File: config.mk
export PLATFORM = asap7
export DESIGN_NAME = pulse_height_analyzer
export DESIGN_NICKNAME = d
export VERILOG_FILES = /design/src/rtl/pulse_height_analyzer.sv
export SDC_FILE = /design/constraint.sdc
export NUM_CORES = 1
export LEC_CHECK = 0
export BUFFER_PORTS_ARGS = -buffer_cell BUFx4_ASAP7_75t_R
export CAP_MARGIN = 10
export CORE_MARGIN = 1
export CORE_UTILIZATION = 60
export CORNER = BC
export DETAILED_ROUTE_END_ITERATION = 12
export MAX_ROUTING_LAYER = M5
export PLACE_DENSITY = 0.8
export SLEW_MARGIN = 10
export SYNTH_ARGS = -nofsm -noshare
export SYNTH_HDL_FRONTEND = slang
export SYNTH_SLANG_ARGS = --single-unit
export TNS_END_PERCENT = 1
File: constraint.sdc
# times in ps, capacitances in fF
create_clock -name clk -period 585 [get_ports clk]
set_input_delay 58.5 -clock clk [delete_from_list [all_inputs] [get_ports clk]]
set_output_delay 58.5 -clock clk [all_outputs]
set_load 1 [all_outputs]
File: src/rtl/pulse_height_analyzer.sv
// Pulse height analyzer: threshold trigger, peak/width/timestamp capture, one-deep event output.
// Optional PHA_BASELINE_RESTORE_EN subtracts a 16-sample idle baseline before triggering.
module pulse_height_analyzer #(
   parameter int DATA_W    = 16,
   parameter int THRESHOLD = 200,
   parameter int MIN_WIDTH = 4,
   parameter int MAX_WIDTH = 1536,
   parameter int HOLDOFF   = 1024,
   parameter int TS_W      = 32
) (
   input  logic                     clk,
   input  logic                     rst,
   input  logic signed [DATA_W-1:0] shp,
   output logic                     ev_valid,
   input  logic                     ev_ready,
   output logic signed [DATA_W-1:0] ev_peak,
   output logic [TS_W-1:0]          ev_time,
   output logic [15:0]              ev_width,
   output logic [7:0]               drop_cnt,
   output logic                     busy
);
   localparam int HW = $clog2(HOLDOFF + 1);
   localparam logic signed [DATA_W-1:0] THR = DATA_W'(THRESHOLD);

   typedef enum logic [1:0] {IDLE, RISE, HOLD} state_t;
   state_t state;

   logic [TS_W-1:0]          ts_cnt, ts_r;
   logic signed [DATA_W-1:0] shp_r;
   logic signed [DATA_W-1:0] smp;
   logic [TS_W-1:0]          smp_ts;
   logic signed [DATA_W-1:0] peak;
   logic [15:0]              width;
   logic [TS_W-1:0]          t0;
   logic [HW-1:0]            hold_cnt;
   logic                     above, emit;

   // Sample and timestamp travel together so t0 is exact for the triggering sample
   always_ff @(posedge clk) begin
      if (rst) begin
         ts_cnt <= '0;
         ts_r   <= '0;
         shp_r  <= '0;
      end else begin
         ts_cnt <= ts_cnt + TS_W'(1);
         ts_r   <= ts_cnt;
         shp_r  <= shp;
      end
   end

`ifdef PHA_BASELINE_RESTORE_EN
   logic signed [DATA_W-1:0] win [16];
   logic signed [DATA_W+3:0] acc;
   logic signed [DATA_W-1:0] base;
   logic signed [DATA_W:0]   diff;
   logic signed [DATA_W-1:0] diff_sat;
   logic signed [DATA_W-1:0] smp_q;
   logic [TS_W-1:0]          ts_q;

   assign base = DATA_W'(acc >>> 4);

   always_comb begin
      diff = {shp_r[DATA_W-1], shp_r} - {base[DATA_W-1], base};
      if (diff[DATA_W] != diff[DATA_W-1])
         diff_sat = diff[DATA_W] ? {1'b1, {(DATA_W-1){1'b0}}} : {1'b0, {(DATA_W-1){1'b1}}};
      else
         diff_sat = diff[DATA_W-1:0];
   end

   // Baseline window only learns while idle so pulses do not bias it
   always_ff @(posedge clk) begin
      if (rst) begin
         acc   <= '0;
         smp_q <= '0;
         ts_q  <= '0;
         for (int i = 0; i < 16; i++) win[i] <= '0;
      end else begin
         smp_q <= diff_sat;
         ts_q  <= ts_r;
         if (state == IDLE) begin
            acc <= acc + (DATA_W+4)'(shp_r) - (DATA_W+4)'(win[15]);
            for (int i = 15; i > 0; i--) win[i] <= win[i-1];
            win[0] <= shp_r;
         end
      end
   end

   assign smp    = smp_q;
   assign smp_ts = ts_q;
`else
   assign smp    = shp_r;
   assign smp_ts = ts_r;
`endif

   assign above = smp > THR;
   assign emit  = (state == RISE) && !above && (width >= 16'(MIN_WIDTH));

   always_ff @(posedge clk) begin
      if (rst) begin
         state    <= IDLE;
         peak     <= '0;
         width    <= '0;
         t0       <= '0;
         hold_cnt <= '0;
         busy     <= 1'b0;
      end else begin
         case (state)
            IDLE: if (above) begin
               state <= RISE;
               busy  <= 1'b1;
               peak  <= smp;
               width <= 16'd1;
               t0    <= smp_ts;
            end
            RISE: if (above) begin
               width <= width + 16'd1;
               if (smp > peak) peak <= smp;
               if (width == 16'(MAX_WIDTH - 1)) begin
                  state    <= HOLD;
                  hold_cnt <= '0;
               end
            end else if (width >= 16'(MIN_WIDTH)) begin
               state    <= HOLD;
               hold_cnt <= '0;
            end else begin
               state <= IDLE;
               busy  <= 1'b0;
            end
            HOLD: if (hold_cnt == HW'(HOLDOFF - 1)) begin
               state <= IDLE;
               busy  <= 1'b0;
            end else begin
               hold_cnt <= hold_cnt + HW'(1);
            end
            default: begin
               state <= IDLE;
               busy  <= 1'b0;
            end
         endcase
      end
   end

   // One-deep output: a new event only replaces the old one when it leaves this cycle
   always_ff @(posedge clk) begin
      if (rst) begin
         ev_valid <= 1'b0;
         ev_peak  <= '0;
         ev_time  <= '0;
         ev_width <= '0;
         drop_cnt <= '0;
      end else if (emit) begin
         if (!ev_valid || ev_ready) begin
            ev_valid <= 1'b1;
            ev_peak  <= peak;
            ev_time  <= t0;
            ev_width <= width;
         end else if (drop_cnt != 8'hFF) begin
            drop_cnt <= drop_cnt + 8'd1;
         end
      end else if (ev_ready) begin
         ev_valid <= 1'b0;
      end
   end
endmodule

File: asap7_excerpts/config.mk
# Some lines of asap7/config.mk
# The design's config.mk overrides what is set with ?=.
export DONT_USE_CELLS          = *x1p*_ASAP7* *xp*_ASAP7*
export DONT_USE_CELLS          += SDF* ICG*
export PLACE_DENSITY ?= 0.60
export MIN_ROUTING_LAYER       ?= M2
export MIN_CLK_ROUTING_LAYER   ?= M4
export MAX_ROUTING_LAYER       ?= M7
File: asap7_excerpts/tech.lef
# Some lines of asap7/lef/asap7_tech_1x_201209.lef
LAYER M1
  TYPE ROUTING ;
  DIRECTION VERTICAL ;
  PITCH 0.036 ;
  WIDTH 0.018 ;
END M1
LAYER M2
  TYPE ROUTING ;
  DIRECTION HORIZONTAL ;
  WIDTH 0.018 ;
  PITCH 0.045 0.036 ;
END M2
LAYER M3
  TYPE ROUTING ;
  DIRECTION VERTICAL ;
  PITCH 0.036 ;
  WIDTH 0.018 ;
END M3
LAYER M4
  TYPE ROUTING ;
  DIRECTION HORIZONTAL ;
  PITCH 0.048 ;
  WIDTH 0.024 ;
END M4
LAYER M5
  TYPE ROUTING ;
  DIRECTION VERTICAL ;
  PITCH 0.048 ;
  WIDTH 0.024 ;
END M5
LAYER M6
  TYPE ROUTING ;
  DIRECTION HORIZONTAL ;
  PITCH 0.064 ;
  WIDTH 0.032 ;
END M6
LAYER M7
  TYPE ROUTING ;
  DIRECTION VERTICAL ;
  PITCH 0.064 ;
  WIDTH 0.032 ;
  TYPE ROUTING ;
  DIRECTION VERTICAL ;
END M7
# Some lines of asap7/lef/asap7sc7p5t_28_R_1x_220121a.lef
SITE asap7sc7p5t
  CLASS CORE ;
  SIZE 0.054 BY 0.270 ;
END asap7sc7p5t
File: asap7_excerpts/setRC.tcl
# Some lines of asap7/setRC.tcl
# Resistance in kohm and capacitance in fF, per um of wire. Final timing uses extracted values instead.
set_layer_rc -layer M2 -resistance 4.62311E-02 -capacitance 1.84542E-01
set_layer_rc -layer M3 -resistance 3.63251E-02 -capacitance 1.53955E-01
set_layer_rc -layer M4 -resistance 2.03083E-02 -capacitance 1.89434E-01
set_layer_rc -layer M5 -resistance 1.93005E-02 -capacitance 1.71593E-01
set_layer_rc -layer M6 -resistance 1.18619E-02 -capacitance 1.76146E-01
set_layer_rc -layer M7 -resistance 1.25311E-02 -capacitance 1.47030E-01
set_wire_rc -signal -resistance 3.23151E-02 -capacitance 1.73323E-01
set_wire_rc -clock -resistance 5.13971E-02 -capacitance 1.44549E-01
File: asap7_excerpts/cells.lib
/* Excerpt of the cell library that the flow read, with its values unchanged. Cells: for some kinds
   of gate, the type with the most instances after synthesis of the first run. Some cells of the
   worst setup path after layout of the first run are included. Delay tables are given for some arcs
   of that path, cut to the rows and columns near its slews and loads. All files have the units and
   conditions of the first. Other cells, attributes and tables are omitted. */
/* asap7/lib/NLDM/asap7sc7p5t_INVBUF_RVT_FF_nldm_220122.lib.gz */
library (asap7sc7p5t_INVBUF_RVT_FF_nldm_211120) {
  delay_model : table_lookup;
  capacitive_load_unit (1,ff);
  leakage_power_unit : "1pW";
  time_unit : "1ps";
  voltage_unit : "1V";
  nom_temperature : 0;
  nom_voltage : 0.77;
  operating_conditions (PVT_0P77V_0C) {
    process : 1;
    temperature : 0;
    voltage : 0.77;
  }
  lu_table_template (delay_template_7x7_x1) {
    variable_1 : input_net_transition;
    variable_2 : total_output_net_capacitance;
  }
  cell (BUFx6f_ASAP7_75t_R) {
    area : 0.1458;
    pin (Y) {
      direction : output;
      function : "A";
      max_capacitance : 184.32;
      timing () {
        related_pin : "A";
        timing_sense : positive_unate;
        timing_type : combinational;
        cell_fall (delay_template_7x7_x1) {
          index_1 ("5, 10");
          index_2 ("46.08, 92.16, 184.32");
          values ( \
            "30.1405, 48.369, 84.7359", \
            "31.841, 50.0699, 86.4332" \
          );
        }
      }
    }
    pin (A) {
      direction : input;
      capacitance : 1.33316;
    }
  }
  cell (INVx1_ASAP7_75t_R) {
    area : 0.04374;
    leakage_power () {
      value : 32.6162;
    }
    pin (Y) {
      direction : output;
      function : "!A";
      max_capacitance : 46.08;
    }
    pin (A) {
      direction : input;
      capacitance : 0.683716;
    }
  }
}
/* asap7/lib/NLDM/asap7sc7p5t_OA_RVT_FF_nldm_211120.lib.gz */
library (asap7sc7p5t_OA_RVT_FF_nldm_211120) {
  lu_table_template (delay_template_7x7_x1) {
    variable_1 : input_net_transition;
    variable_2 : total_output_net_capacitance;
  }
  cell (OA211x2_ASAP7_75t_R) {
    area : 0.11664;
    pin (Y) {
      direction : output;
      function : "(A1 * B * C) + (A2 * B * C)";
      max_capacitance : 92.16;
      timing () {
        related_pin : "A2";
        timing_sense : positive_unate;
        timing_type : combinational;
        cell_fall (delay_template_7x7_x1) {
          index_1 ("80, 160, 320");
          index_2 ("1.44, 2.88");
          values ( \
            "40.6716, 43.6046", \
            "52.8442, 56.0481", \
            "70.808, 74.3536" \
          );
        }
      }
    }
    pin (A1) {
      direction : input;
      capacitance : 0.541166;
    }
    pin (A2) {
      direction : input;
      capacitance : 0.570419;
    }
    pin (B) {
      direction : input;
      capacitance : 0.437017;
    }
    pin (C) {
      direction : input;
      capacitance : 0.447261;
    }
  }
}
/* asap7/lib/NLDM/asap7sc7p5t_SIMPLE_RVT_FF_nldm_211120.lib.gz */
library (asap7sc7p5t_SIMPLE_RVT_FF_nldm_250407) {
  lu_table_template (delay_template_7x7) {
    variable_1 : input_net_transition;
    variable_2 : total_output_net_capacitance;
  }
  cell (AND3x1_ASAP7_75t_R) {
    area : 0.08748;
    pin (Y) {
      direction : output;
      function : "(A * B * C)";
      max_capacitance : 46.08;
      timing () {
        related_pin : "B";
        timing_sense : positive_unate;
        timing_type : combinational;
        cell_fall (delay_template_7x7) {
          index_1 ("20, 40, 80");
          index_2 ("0.72, 1.44");
          values ( \
            "15.1641, 17.1399", \
            "18.8253, 20.8739", \
            "23.7961, 25.9827" \
          );
        }
      }
    }
    pin (A) {
      direction : input;
      capacitance : 0.653322;
    }
    pin (B) {
      direction : input;
      capacitance : 0.612447;
    }
    pin (C) {
      direction : input;
      capacitance : 0.645417;
    }
  }
  cell (NAND2x1_ASAP7_75t_R) {
    area : 0.08748;
    cell_leakage_power : 73.0228;
    leakage_power () {
      value : 73.0228;
    }
    pin (Y) {
      direction : output;
      function : "(!A) + (!B)";
      max_capacitance : 46.08;
    }
    pin (A) {
      direction : input;
      capacitance : 1.07898;
    }
    pin (B) {
      direction : input;
      capacitance : 1.08055;
    }
  }
  cell (OR5x1_ASAP7_75t_R) {
    area : 0.11664;
    pin (Y) {
      direction : output;
      function : "(A) + (B) + (C) + (D) + (E)";
      max_capacitance : 46.08;
      timing () {
        related_pin : "E";
        timing_sense : positive_unate;
        timing_type : combinational;
        cell_fall (delay_template_7x7) {
          index_1 ("5, 10");
          index_2 ("2.88, 5.76");
          values ( \
            "39.835, 48.3359", \
            "40.6736, 49.1681" \
          );
        }
      }
    }
    pin (A) {
      direction : input;
      capacitance : 0.56734;
    }
    pin (B) {
      direction : input;
      capacitance : 0.522478;
    }
    pin (C) {
      direction : input;
      capacitance : 0.520474;
    }
    pin (D) {
      direction : input;
      capacitance : 0.52088;
    }
    pin (E) {
      direction : input;
      capacitance : 0.561649;
    }
  }
}
/* asap7/lib/NLDM/asap7sc7p5t_SEQ_RVT_FF_nldm_220123.lib */
library (asap7sc7p5t_SEQ_RVT_FF_nldm_220123) {
  lu_table_template (delay_template_7x7) {
    variable_1 : input_net_transition;
    variable_2 : total_output_net_capacitance;
  }
  cell (DFFHQNx1_ASAP7_75t_R) {
    area : 0.2916;
    leakage_power () {
      value : 150.698;
    }
    pin (QN) {
      direction : output;
      function : "IQN";
      max_capacitance : 46.08;
      timing () {
        related_pin : "CLK";
        timing_sense : non_unate;
        timing_type : rising_edge;
        cell_fall (delay_template_7x7) {
          index_1 ("5, 10, 20");
          index_2 ("1.44, 2.88, 5.76, 11.52");
          values ( \
            "35.789, 41.5655, 50.4255, 65.2031", \
            "37.3171, 43.095, 51.954, 66.7169", \
            "40.0331, 45.8049, 54.6668, 69.46" \
          );
        }
      }
    }
    pin (CLK) {
      direction : input;
      capacitance : 0.52201;
    }
    pin (D) {
      direction : input;
      capacitance : 0.62135;
    }
    ff (IQN,IQNN) {
      clocked_on : "CLK";
      next_state : "!D";
    }
  }
}
Use of the excerpt's cells after synthesis of the first run
- instances and area (library cell ; count ; total area (sq um)):
    DFFHQNx1 ; 231 ; 67.360
    INVx1 ; 151 ; 6.605
    NAND2x1 ; 123 ; 10.760
    OA211x2 ; 105 ; 12.247
    AND3x1 ; 45 ; 3.937
    OR5x1 ; 8 ; 0.933
    types not in the excerpt (33) ; 338 ; 35.473
    total ; 1001 ; 137.314

Worst setup path after layout of the first run, arc by arc
Extracted parasitics: loads include the wires, and delays are computed at the effective capacitance, not at the whole load.
- kind: register to register
- clock arrival at the launching flip-flop: 70.8 ps
- arc by arc (library cell ; pins ; transitions ; input wire delay (ps) ; slew at the input (ps) ; load (fF) ; arc delay (ps)):
    DFFHQNx1 ; CLK to QN ; rise to fall ; 0.0 ; 12.4 ; 3.72 ; 46.2
    AND3x1 ; B to Y ; fall to fall ; 0.1 ; 29.6 ; 0.72 ; 16.9
    OR5x1 ; E to Y ; fall to fall ; 0.1 ; 6.6 ; 2.97 ; 40.1
    NAND2x1 ; A to Y ; fall to rise ; 0.6 ; 24.0 ; 5.73 ; 27.4
    NOR2x1 ; A to Y ; rise to fall ; 0.9 ; 41.8 ; 2.13 ; 19.5
    OA21x2 ; B to Y ; fall to fall ; 0.2 ; 22.1 ; 1.38 ; 17.6
    BUFx6f ; A to Y ; fall to fall ; 0.1 ; 8.2 ; 117.69 ; 25.6
    OA211x2 ; A2 to Y ; fall to fall ; 94.7 ; 298.6 ; 0.73 ; 66.7
- arrival time: 427.5 ps
- data required time: 653.0 ps
- setup slack: 225.4 ps

==> impl_metrics.py, run 1 <==
metrics = {
    "worst_setup_path": {
        "end_kind": "register",
        "critical_path.reg2reg.startpoint": "shp_r[1]",
        "worst-setup-path-type": "register to register",
        "crit_path_launch": "shp_r[1]",
        "worst_ep_arrival_time_ps": 428,
        "cp-start-kind": "register",
        "critPathRequiredTime_ps": 653,
        "critPathMaxFanout": 128,
    },
    "clock_tree": {
        "cts-resized-gates": 0,
        "clkSlewWorstSetupHoldPaths_ps": 12,
        "clock_path_buffers": 3,
        "cts-root-buf": "BUFx4",
        "worst_skew_pair.late_latency_ps": 72,
        "numClockSinks": 231,
        "cts.htree.levels": 1,
        "cts_inserted_buffers": 26,
        "tritoncts": "built",
    },
    "yosys": {
        "total_nets_after_synthesis": 1020,
        "synth_simple_gate_area_share": 0.2246,
        "ys_ff_latch": 231,
        "synth_largest_area_cell": "DFFHQNx1",
        "yosys_warnings": 1,
        "yosys-top-cells-area": "DFFHQNx1 49%, OA211x2 8.9%, NAND2x1 7.8%, INVx1 4.8%, NOR2x1 3.2%",
        "synth_compound_gate_area_share": 0.1758,
        "async_reset_ff_frac": 0,
        "synth_seq_area_share": 0.4906,
        "top_flip_flop_cell_by_instance_count_after_synthesis": "DFFHQNx1",
        "netlist_area_um2": 137.3,
        "synth_comb_area_leader": "simple AND/OR/NAND/NOR gates",
        "synth_top_area_share": 0.4906,
        "yosys.area_share.adder": 0.0009556,
        "post_synthesis_cell_count": 1001,
        "post_synth_xor_area_fraction": 0.02920,
        "synth.avg_cell_area_um2": 0.1372,
        "synth_cell_type_count": 39,
    },
    "routing": {
        "detailroute.via_count": 8111,
        "route.final.wire_length_um": 1954,
        "ant_nets": 0,
        "detail_route.vias_per_cell": 6.748,
        "drt_iter0_markers": 228,
        "dr_pass1_iterations": 4,
        "drt-wirelength-per-cell_um": 1.626,
        "route.detailed.drc": 0,
    },
    "timing": {
        "finalHoldWorstSlack_ps": 4.681,
        "grt_setup_unrepaired": "false",
        "fmax_mhz": 2781,
        "max-slew-margin-rel": 0.03987,
        "layout_min_cycle_time_ps": 359.6,
        "report.final.hold_viol_count": 0,
        "final-max-slew-violation-count": 0,
        "post-route-period-util": 0.6146,
        "setup_tns_ps": 0,
        "fin_skew_ps": 6.058,
        "worst_pin_slew_ps": 307.2,
        "setup_viol": 0,
        "finalWorstSetupSlack_ps": 225.4,
    },
    "final_layout": {
        "area.growth.synth_to_final_pct": 11.46,
        "mostFrequentLayoutCells": "231 x DFFHQNx1, 150 x INVx1, 123 x NAND2x1, 105 x OA211x2, 95 x BUFx4",
        "most_common_cell_after_layout_fill_and_taps_aside": "DFFHQNx1",
        "final_core_utilization": 0.6841,
        "diodes": 0,
        "layout.nets": 1093,
        "final_cells": 1202,
        "proportion_of_layout_cells_with_a_drive_suffix_above_1": 0.3425,
    },
    "floorplanning": {
        "die_y_um": 17.13,
        "row_count": 55,
        "core_um2": 223.7,
        "start_util": 0.6137,
        "top_level_ports": 93,
        "dieArea_um2": 293.4,
        "die_w_um": 17.13,
    },
    "placement": {
        "dp_slack_ps": 243.9,
        "post-dp-hpwl_um": 1309,
        "globalplace.congestion": 0.5536,
        "numPlacedInstances": 1148,
        "port_buffers": 92,
    },
    "outcome": {
        "run_status": "complete, no violations",
    },
    "min_path": {
        "worstHoldPathType": "input pin to register",
        "min_from": "shp[10]",
    },
    "global_routing": {
        "grt_max_degree": 129,
        "number_of_global_route_vias_before_repair": 7626,
        "grt_first_pass_wirelength_um": 3291,
        "grt-ovfl-total": 0,
        "grt.total_usage": 0.1035,
    },
    "power": {
        "peakVddDrop_uv": 2806,
        "power_leakage_uw": 0.1007,
        "power_density_nw_per_um2": 8187,
    },
    "run": {
        "number_of_violations_of_the_max_capacitance_limit": 0,
    },
}
==> worst max-delay path: stages, from the launching register on <==
cell and delay [ps]:
DFFHQNx1 46, AND3x1 17, OR5x1 40, NAND2x1 27, NOR2x1 19, OA21x2 18, BUFx6f 26, OA211x2 67
==> state kept, by name, indices dropped and copies added (netlist names), 2 cells and up <==
register	flops
hold_cnt	11
width	16
smp_ts	32
shp_r	16
state	2
ev_time	32
peak	16
drop_cnt	8
ev_peak	16
t0	32
ev_width	16
ts_cnt	32
==> kinds of logic (layout without fill, tap and decap cells) <==
family,after synthesis,in the layout
simple gates,342,342
compound gates,193,193
xor+xnor,25,25
flops,231,231
fa+ha+maj,1,1
buf+inv,209,300
==> path summary, 6_finish.rpt <==
path | slack [ps] | depth (start not counted) | end
setup / recovery | 225 | 7 | ev_time[25]
hold / removal | 5 | 2 | shp_r[10]
setup reg to reg | 225 | 7 | ev_time[25]
hold reg to reg | 39 | 1 | hold_cnt[5]
==> where the power goes <==
group          switching [uW]  internal, uW  total, uW
Sequential               26.1           629        655
Clock                     204           260        464
Combinational            66.2          67.5        134
==> timing repair <==
| item | CTS | global route |
|---|---|---|
| setup buffers | 0 | 0 |
| setup endpoints to repair | 0 | 0 |
| endpoints found under the hold margin | 0 | 8 |
| hold buffers | 0 | 8 |
==> cell usage after synthesis, types with 2 or more instances <==
cell	instances
AO211x2	2
AND5x1	3
AO32x1	5
OR2x4	5
AOI221x1	16
AO21x1	13
INVx1	151
AOI22x1	2
OA211x2	105
OR4x1	10
AND2x2	50
NAND2x1	123
NOR2x1	51
OR3x1	22
DFFHQNx1	231
OR3x2	2
OR5x1	8
AO221x1	2
XNOR2x2	14
OA21x2	13
XOR2x2	11
AND4x1	6
OR2x2	13
OR3x4	2
OAI21x1	17
OAI22x1	3
AND3x1	45
BUFx2	58
AOI21x1	8
==> area by class of cell <==
class	count	area (um^2)
Multi-Input combinational cell	561	59.12
Fill cell	1125	70.68
Tap cell	110	3.208
Clock buffer	45	6.284
Inverter	151	6.619
Timing Repair Buffer	103	10.35
Sequential cell	231	67.36
Clock inverter	1	0.1021
==> routing by layer <==
layer	routed length, um	part of all wire	global-route usage	vias up
M6	0	0	-	0
M4	113	0.058	0.01836	82
M3	985	0.50	0.1682	295
M1	-	-	-	3460
M5	59	0.030	0.01981	0
M7	0	0	-	-
M2	796	0.41	0.1798	4274
==> per-stage QoR <==
stage               power, uW  area (um^2)
floorplan               794.1        137.3
global placement        804.7        146.1
detailed placement      805.9        146.1
CTS                      1258        152.5
global route             1285        153.0
finish                   1253        153.0
No activity file was read; power rests on OpenSTA's default activity.
==> inputs of run 2 (changes only) <==
==> constraint.sdc (replaced) <==
# times in ps, capacitances in fF
create_clock -name clk -period 370 [get_ports clk]
set_input_delay 37 -clock clk [delete_from_list [all_inputs] [get_ports clk]]
set_output_delay 37 -clock clk [all_outputs]
set_load 1 [all_outputs]
==> impl_metrics.py, run 2 (synthesis results as in run 1) <==
metrics = {
    "worst_setup_path": {
        "worst_ep_arrival_time_ps": 356,
        "cp-start-kind": "register",
        "critPathSlowestCell": "DFFHQNx1",
        "critPathRequiredTime_ps": 431,
        "end_kind": "register",
        "worst-setup-path-type": "register to register",
        "max_stage_delay_ps": 51,
        "critPathMaxFanout": 7,
        "worstPathCellList": "OR5x1, OR5x1, OR4x2, OR3x2, OR3x2, XOR2x2, AND2x2",
    },
    "placement": {
        "globalplace.congestion": 0.5791,
        "post-dp-hpwl_um": 1357,
        "port_buffers": 92,
        "numPlacedInstances": 1159,
    },
    "global_routing": {
        "grt-ovfl-total": 0,
        "number_of_global_route_vias_before_repair": 7820,
        "grt_first_pass_wirelength_um": 3451,
        "grt.total_usage": 0.1086,
        "grt_max_degree": 99,
    },
    "timing": {
        "report.final.hold_viol_count": 0,
        "max-slew-margin-rel": 0.4536,
        "final-max-slew-violation-count": 0,
        "setup_viol": 0,
        "setup_tns_ps": 0,
        "fmax_mhz": 3393,
        "grt_setup_unrepaired": "false",
        "fin_skew_ps": 5.621,
        "worst_pin_slew_ps": 174.9,
        "post-route-period-util": 0.7965,
        "layout_min_cycle_time_ps": 294.7,
    },
    "clock_tree": {
        "worst_skew_pair.late_latency_ps": 72,
        "clock_path_buffers": 3,
        "cts-root-buf": "BUFx4",
        "clkSlewWorstSetupHoldPaths_ps": 13,
        "cts-resized-gates": 0,
        "cts_inserted_buffers": 25,
        "cts.htree.levels": 1,
        "numClockSinks": 231,
        "tritoncts": "built",
    },
    "routing": {
        "dr_pass1_iterations": 4,
        "ant_nets": 0,
        "detailroute.via_count": 8324,
        "route.final.wire_length_um": 2022,
        "drt-wirelength-per-cell_um": 1.640,
        "detail_route.vias_per_cell": 6.751,
        "route.detailed.drc": 0,
        "drt_iter0_markers": 297,
    },
    "power": {
        "netSwitchingFraction": 0.2373,
        "portion_of_total_power_attributed_to_combinational_logic": 0.113,
        "p_int_uw": 1489,
        "power.net_switching_uw": 463.2,
        "peakVddDrop_uv": 4848,
        "design_power_total_uw": 1952,
        "power_density_nw_per_um2": 12560,
        "seq_power_share": 0.530,
        "clockPowerShare": 0.356,
        "power_leakage_uw": 0.1027,
    },
    "floorplanning": {
        "dieArea_um2": 293.4,
        "top_level_ports": 93,
        "row_count": 55,
        "die_w_um": 17.13,
        "die_y_um": 17.13,
        "start_util": 0.6137,
        "core_um2": 223.7,
    },
    "final_layout": {
        "proportion_of_layout_cells_with_a_drive_suffix_above_1": 0.3606,
        "area_used_by_multi_input_combinational_logic_um2": 59.12,
        "mostFrequentLayoutCells": "231 x DFFHQNx1, 150 x INVx1, 123 x NAND2x1, 105 x OA211x2, 95 x BUFx4",
        "most_common_cell_after_layout_fill_and_taps_aside": "DFFHQNx1",
        "diodes": 0,
        "layout.nets": 1129,
        "area.growth.synth_to_final_pct": 13.23,
        "regArea_um2": 67.36,
        "final_cells": 1233,
        "final.fill_count": 1106,
    },
    "run": {
        "number_of_violations_of_the_max_capacitance_limit": 0,
    },
    "min_path": {
        "worstHoldPathType": "input pin to register",
    },
    "outcome": {
        "run_status": "complete, no violations",
    },
}
run 2: changes by cell type in the layout (fill, tap and decap cells not counted):
cell    change
BUFx12      +1
BUFx2      +23
BUFx3       +8
BUFx4f      -2
BUFx6f      +3
BUFx8       -2
INVx3       +1
INVx5       -1
run 2: stage by stage:
stage / instance area, um^2 / utilization / hold WS [ps] / worst slack [ps]
CTS: 155.5 / 0.6949 / 1.649 / 76.95
global route: 155.5 / 0.6949 / 1.938 / 68.51
finish: 155.5 / 0.6949 / 5.612 / 75.29
global placement: 147.2 / 0.6580 / 37.84 / 77.23
floorplan: 137.3 / - / 36.16 / 86.34
detailed placement: 147.2 / 0.6580 / 38.06 / 74.38
run 2: what timing repair did:
item                                    CTS  global route
endpoints found under the hold margin    25             0
hold buffers                             34             0
setup buffers                             0             0
endpoints found under the setup margin    0             0
run 2: path summary, 6_finish.rpt:
kind / slack, ps / depth (start not counted) / endpoint / from
worst max register to register: 75 / 7 / ts_cnt[31] / ts_cnt[0]
worst min-delay path: 6 / 3 / smp_ts[15] / rst
worst max-delay path: 75 / 7 / ts_cnt[31] / ts_cnt[0]
worst min register to register: 36 / 1 / smp_ts[31] / ts_cnt[31]
run 2: routing by layer:
metal,up-vias,wire length (um),track usage
M1,3527,-,-
M2,4410,836,0.1923
M3,299,991,0.1729
M4,88,128,0.02020
M5,0,66,0.02076
M6,0,0,-
M7,-,0,-
run 2: cell type report:
type,count,share of cell area
clock inverters,1,0.0004689
clock buffers,39,0.03676
inverters,151,0.04257
multi-input cells,561,0.3803
repair buffers,140,0.08608
well taps,110,0.02063
flip-flops and latches,231,0.4332
run 2: worst max-delay path, delay by kind of cell, from the launching register on:
kind	cells	cell delay (ps)
flops	1	51
xor+xnor	1	24
simple gates	6	206
run 2: power by group through the flow:
stage / Sequential (uW) / Combinational [uW] / Clock (uW)
6_report: 1040 / 221 / 695
5_1_grt: 1040 / 232 / 731
4_1_cts: 1040 / 221 / 701
3_5_place_dp: 1060 / 213 / 0
3_3_place_gp: 1060 / 211 / 0
2_1_floorplan: 1060 / 196 / 0
==> inputs of run 3 (changes only) <==
--- a/config.mk
+++ b/config.mk
@@ -8,11 +8,11 @@
 export BUFFER_PORTS_ARGS = -buffer_cell BUFx4_ASAP7_75t_R
 export CAP_MARGIN = 10
 export CORE_MARGIN = 1
-export CORE_UTILIZATION = 60
+export CORE_UTILIZATION = 54
 export CORNER = BC
 export DETAILED_ROUTE_END_ITERATION = 12
 export MAX_ROUTING_LAYER = M5
-export PLACE_DENSITY = 0.8
+export PLACE_DENSITY = 0.76
 export SLEW_MARGIN = 10
 export SYNTH_ARGS = -nofsm -noshare
 export SYNTH_HDL_FRONTEND = slang
==> constraint.sdc (replaced) <==
# times in ps, capacitances in fF
create_clock -name clk -period 240 [get_ports clk]
set_input_delay 24 -clock clk [delete_from_list [all_inputs] [get_ports clk]]
set_output_delay 24 -clock clk [all_outputs]
set_load 1 [all_outputs]
==> impl_metrics.py, run 3 (synthesis results as in run 1) <==
metrics = {
    "routing": {
        "detailroute.via_count": 8756,
        "ant_nets": 0,
        "detail_route.vias_per_cell": 6.539,
        "wirelength_m2_um": 881,
        "drt-wirelength-per-cell_um": 1.605,
        "dr_pass1_iterations": 6,
        "drt_iter0_markers": 275,
        "route.m4.wl_um": 168,
        "route.final.wire_length_um": 2149,
        "m3WireLength_um": 1045,
        "route.detailed.drc": 0,
    },
    "worst_setup_path": {
        "end_kind": "register",
        "worst-setup-path-type": "register to register",
        "worstPathCellList": "OR5x1, OR5x1, OR4x2, OR3x2, OR3x2, XOR2x2, AND2x2",
        "critical_path.top_delay_family": "simple AND/OR/NAND/NOR gates",
        "critPathMaxFanout": 3,
        "cp_num_buf_inv": 0,
        "critPathRequiredTime_ps": 300,
        "max_stage_delay_ps": 38,
        "worst_ep_arrival_time_ps": 306,
        "cp-start-kind": "register",
        "critPathSlowestCell": "DFFHQNx1",
    },
    "power": {
        "seq_power_share": 0.525,
        "p_int_uw": 2300,
        "power.net_switching_uw": 717.9,
        "clockPowerShare": 0.342,
        "peakVddDrop_uv": 8085,
        "power_density_nw_per_um2": 18350,
        "netSwitchingFraction": 0.2379,
        "portion_of_total_power_attributed_to_combinational_logic": 0.134,
        "power_leakage_uw": 0.1143,
    },
    "placement": {
        "post-dp-hpwl_um": 1501,
        "globalplace.congestion": 0.5818,
        "port_buffers": 92,
        "placement.cell_area_um2": 154.7,
    },
    "clock_tree": {
        "cts-root-buf": "BUFx4",
        "cts_inserted_buffers": 25,
        "numClockSinks": 231,
        "worst_skew_pair.late_latency_ps": 70,
        "clkSlewWorstSetupHoldPaths_ps": 12,
        "clock_path_buffers": 3,
        "tritoncts": "built",
        "cts.htree.levels": 1,
    },
    "final_layout": {
        "diodes": 0,
        "most_common_cell_after_layout_fill_and_taps_aside": "DFFHQNx1",
        "mostFrequentLayoutCells": "231 x DFFHQNx1, 150 x INVx1, 123 x NAND2x1, 105 x OA211x2, 95 x BUFx4",
        "summed_area_of_non_filler_cells_in_the_final_layout_um2": 164.4,
        "area.growth.synth_to_final_pct": 19.74,
        "final_core_utilization": 0.6613,
        "proportion_of_layout_cells_with_a_drive_suffix_above_1": 0.4137,
        "layout.nets": 1228,
    },
    "floorplanning": {
        "core_um2": 248.6,
        "start_util": 0.5523,
        "dieArea_um2": 322.1,
        "die_w_um": 17.95,
        "die_y_um": 17.95,
        "top_level_ports": 93,
        "row_count": 58,
    },
    "timing": {
        "max-slew-margin-rel": 0.6662,
        "worst_pin_slew_ps": 106.8,
        "finalWorstSetupSlack_ps": -6.173,
        "setup_viol": 2,
        "grt_setup_unrepaired": "true",
        "final-max-slew-violation-count": 0,
        "fin_skew_ps": 5.026,
        "report.final.hold_viol_count": 0,
        "fmax_mhz": 4062,
        "post-route-period-util": 1.026,
        "layout_min_cycle_time_ps": 246.2,
    },
    "global_routing": {
        "grt-ovfl-total": 0,
        "grt_max_degree": 65,
        "grt_first_pass_wirelength_um": 3667,
        "number_of_global_route_vias_before_repair": 8369,
        "grt.total_usage": 0.1066,
    },
    "outcome": {
        "failed_checks": "negative setup slack",
        "run_status": "finished with violations",
    },
    "min_path": {
        "worstHoldPathType": "input pin to register",
    },
    "run": {
        "number_of_violations_of_the_max_capacitance_limit": 0,
    },
}
==> run 3: metrics by stage <==
stage | setup slack, ps | hold WS, ps | setup TNS [ps] | std cells | power [uW]
2_1_floorplan | -43.66 | 26.15 | -580.9 | 1001 | 1935
3_3_place_gp | -7.270 | 37.51 | -14.02 | 1245 | 2009
3_5_place_dp | -9.629 | 37.93 | -38.57 | 1245 | 2012
4_1_cts | -7.456 | 2.805 | -10.51 | 1338 | 3034
5_1_grt | -10.40 | 0.9349 | -24.87 | 1339 | 3097
6_report | -6.173 | 6.135 | -7.896 | 1339 | 3018
==> run 3: worst paths after layout <==
| path | from | to | slack (ps) | cells past startpoint |
|---|---|---|---|---|
| min | shp[7] | shp_r[7] | 6 | 5 |
| min reg2reg | hold_cnt[5] | hold_cnt[5] | 38 | 1 |
| max | ts_cnt[4] | ts_cnt[31] | -6 | 7 |
| max reg2reg | ts_cnt[4] | ts_cnt[31] | -6 | 7 |
==> run 3: power groups by stage <==
stage	logic, uW	registers, uW	clock network, uW
final	403	1580	1030
after global routing	422	1590	1090
after CTS	404	1580	1050
after detailed placement	383	1630	0
after global placement	381	1630	0
after floorplan	302	1630	0
==> run 3: routing by layer <==
| layer | part of all wire | global-route usage |
|---|---|---|
| M6 | 0 | - |
| M7 | 0 | - |
| M4 | 0.078 | 0.02414 |
| M3 | 0.49 | 0.1699 |
| M5 | 0.025 | 0.01617 |
| M2 | 0.41 | 0.1879 |
==> run 3: area by class of cell <==
type | instances | area [um^2]
inverters | 151 | 6.619
well taps | 116 | 3.383
fillers | 1224 | 84.20
clock buffers | 41 | 5.584
repair buffers | 239 | 22.34
multi-input cells | 561 | 59.14
flip-flops and latches | 231 | 67.36
==> run 3: what timing repair did <==
| action | 4_1_cts | 5_1_grt |
|---|---|---|
| setup endpoints to repair | 11 | 56 |
| resized for setup | 1 | 5 |
| endpoints found under the hold margin | 22 | 0 |
| pin swaps | 2 | 4 |
| hold buffers | 52 | 0 |
| setup buffers | 0 | 1 |
==> run 3: worst register-to-register path, delay by kind of cell (launching register included) <==
family | cells | stage delay, ps
and+or+nand+nor | 6 | 174
DFF | 1 | 38
xor gates and xnor gates | 1 | 25
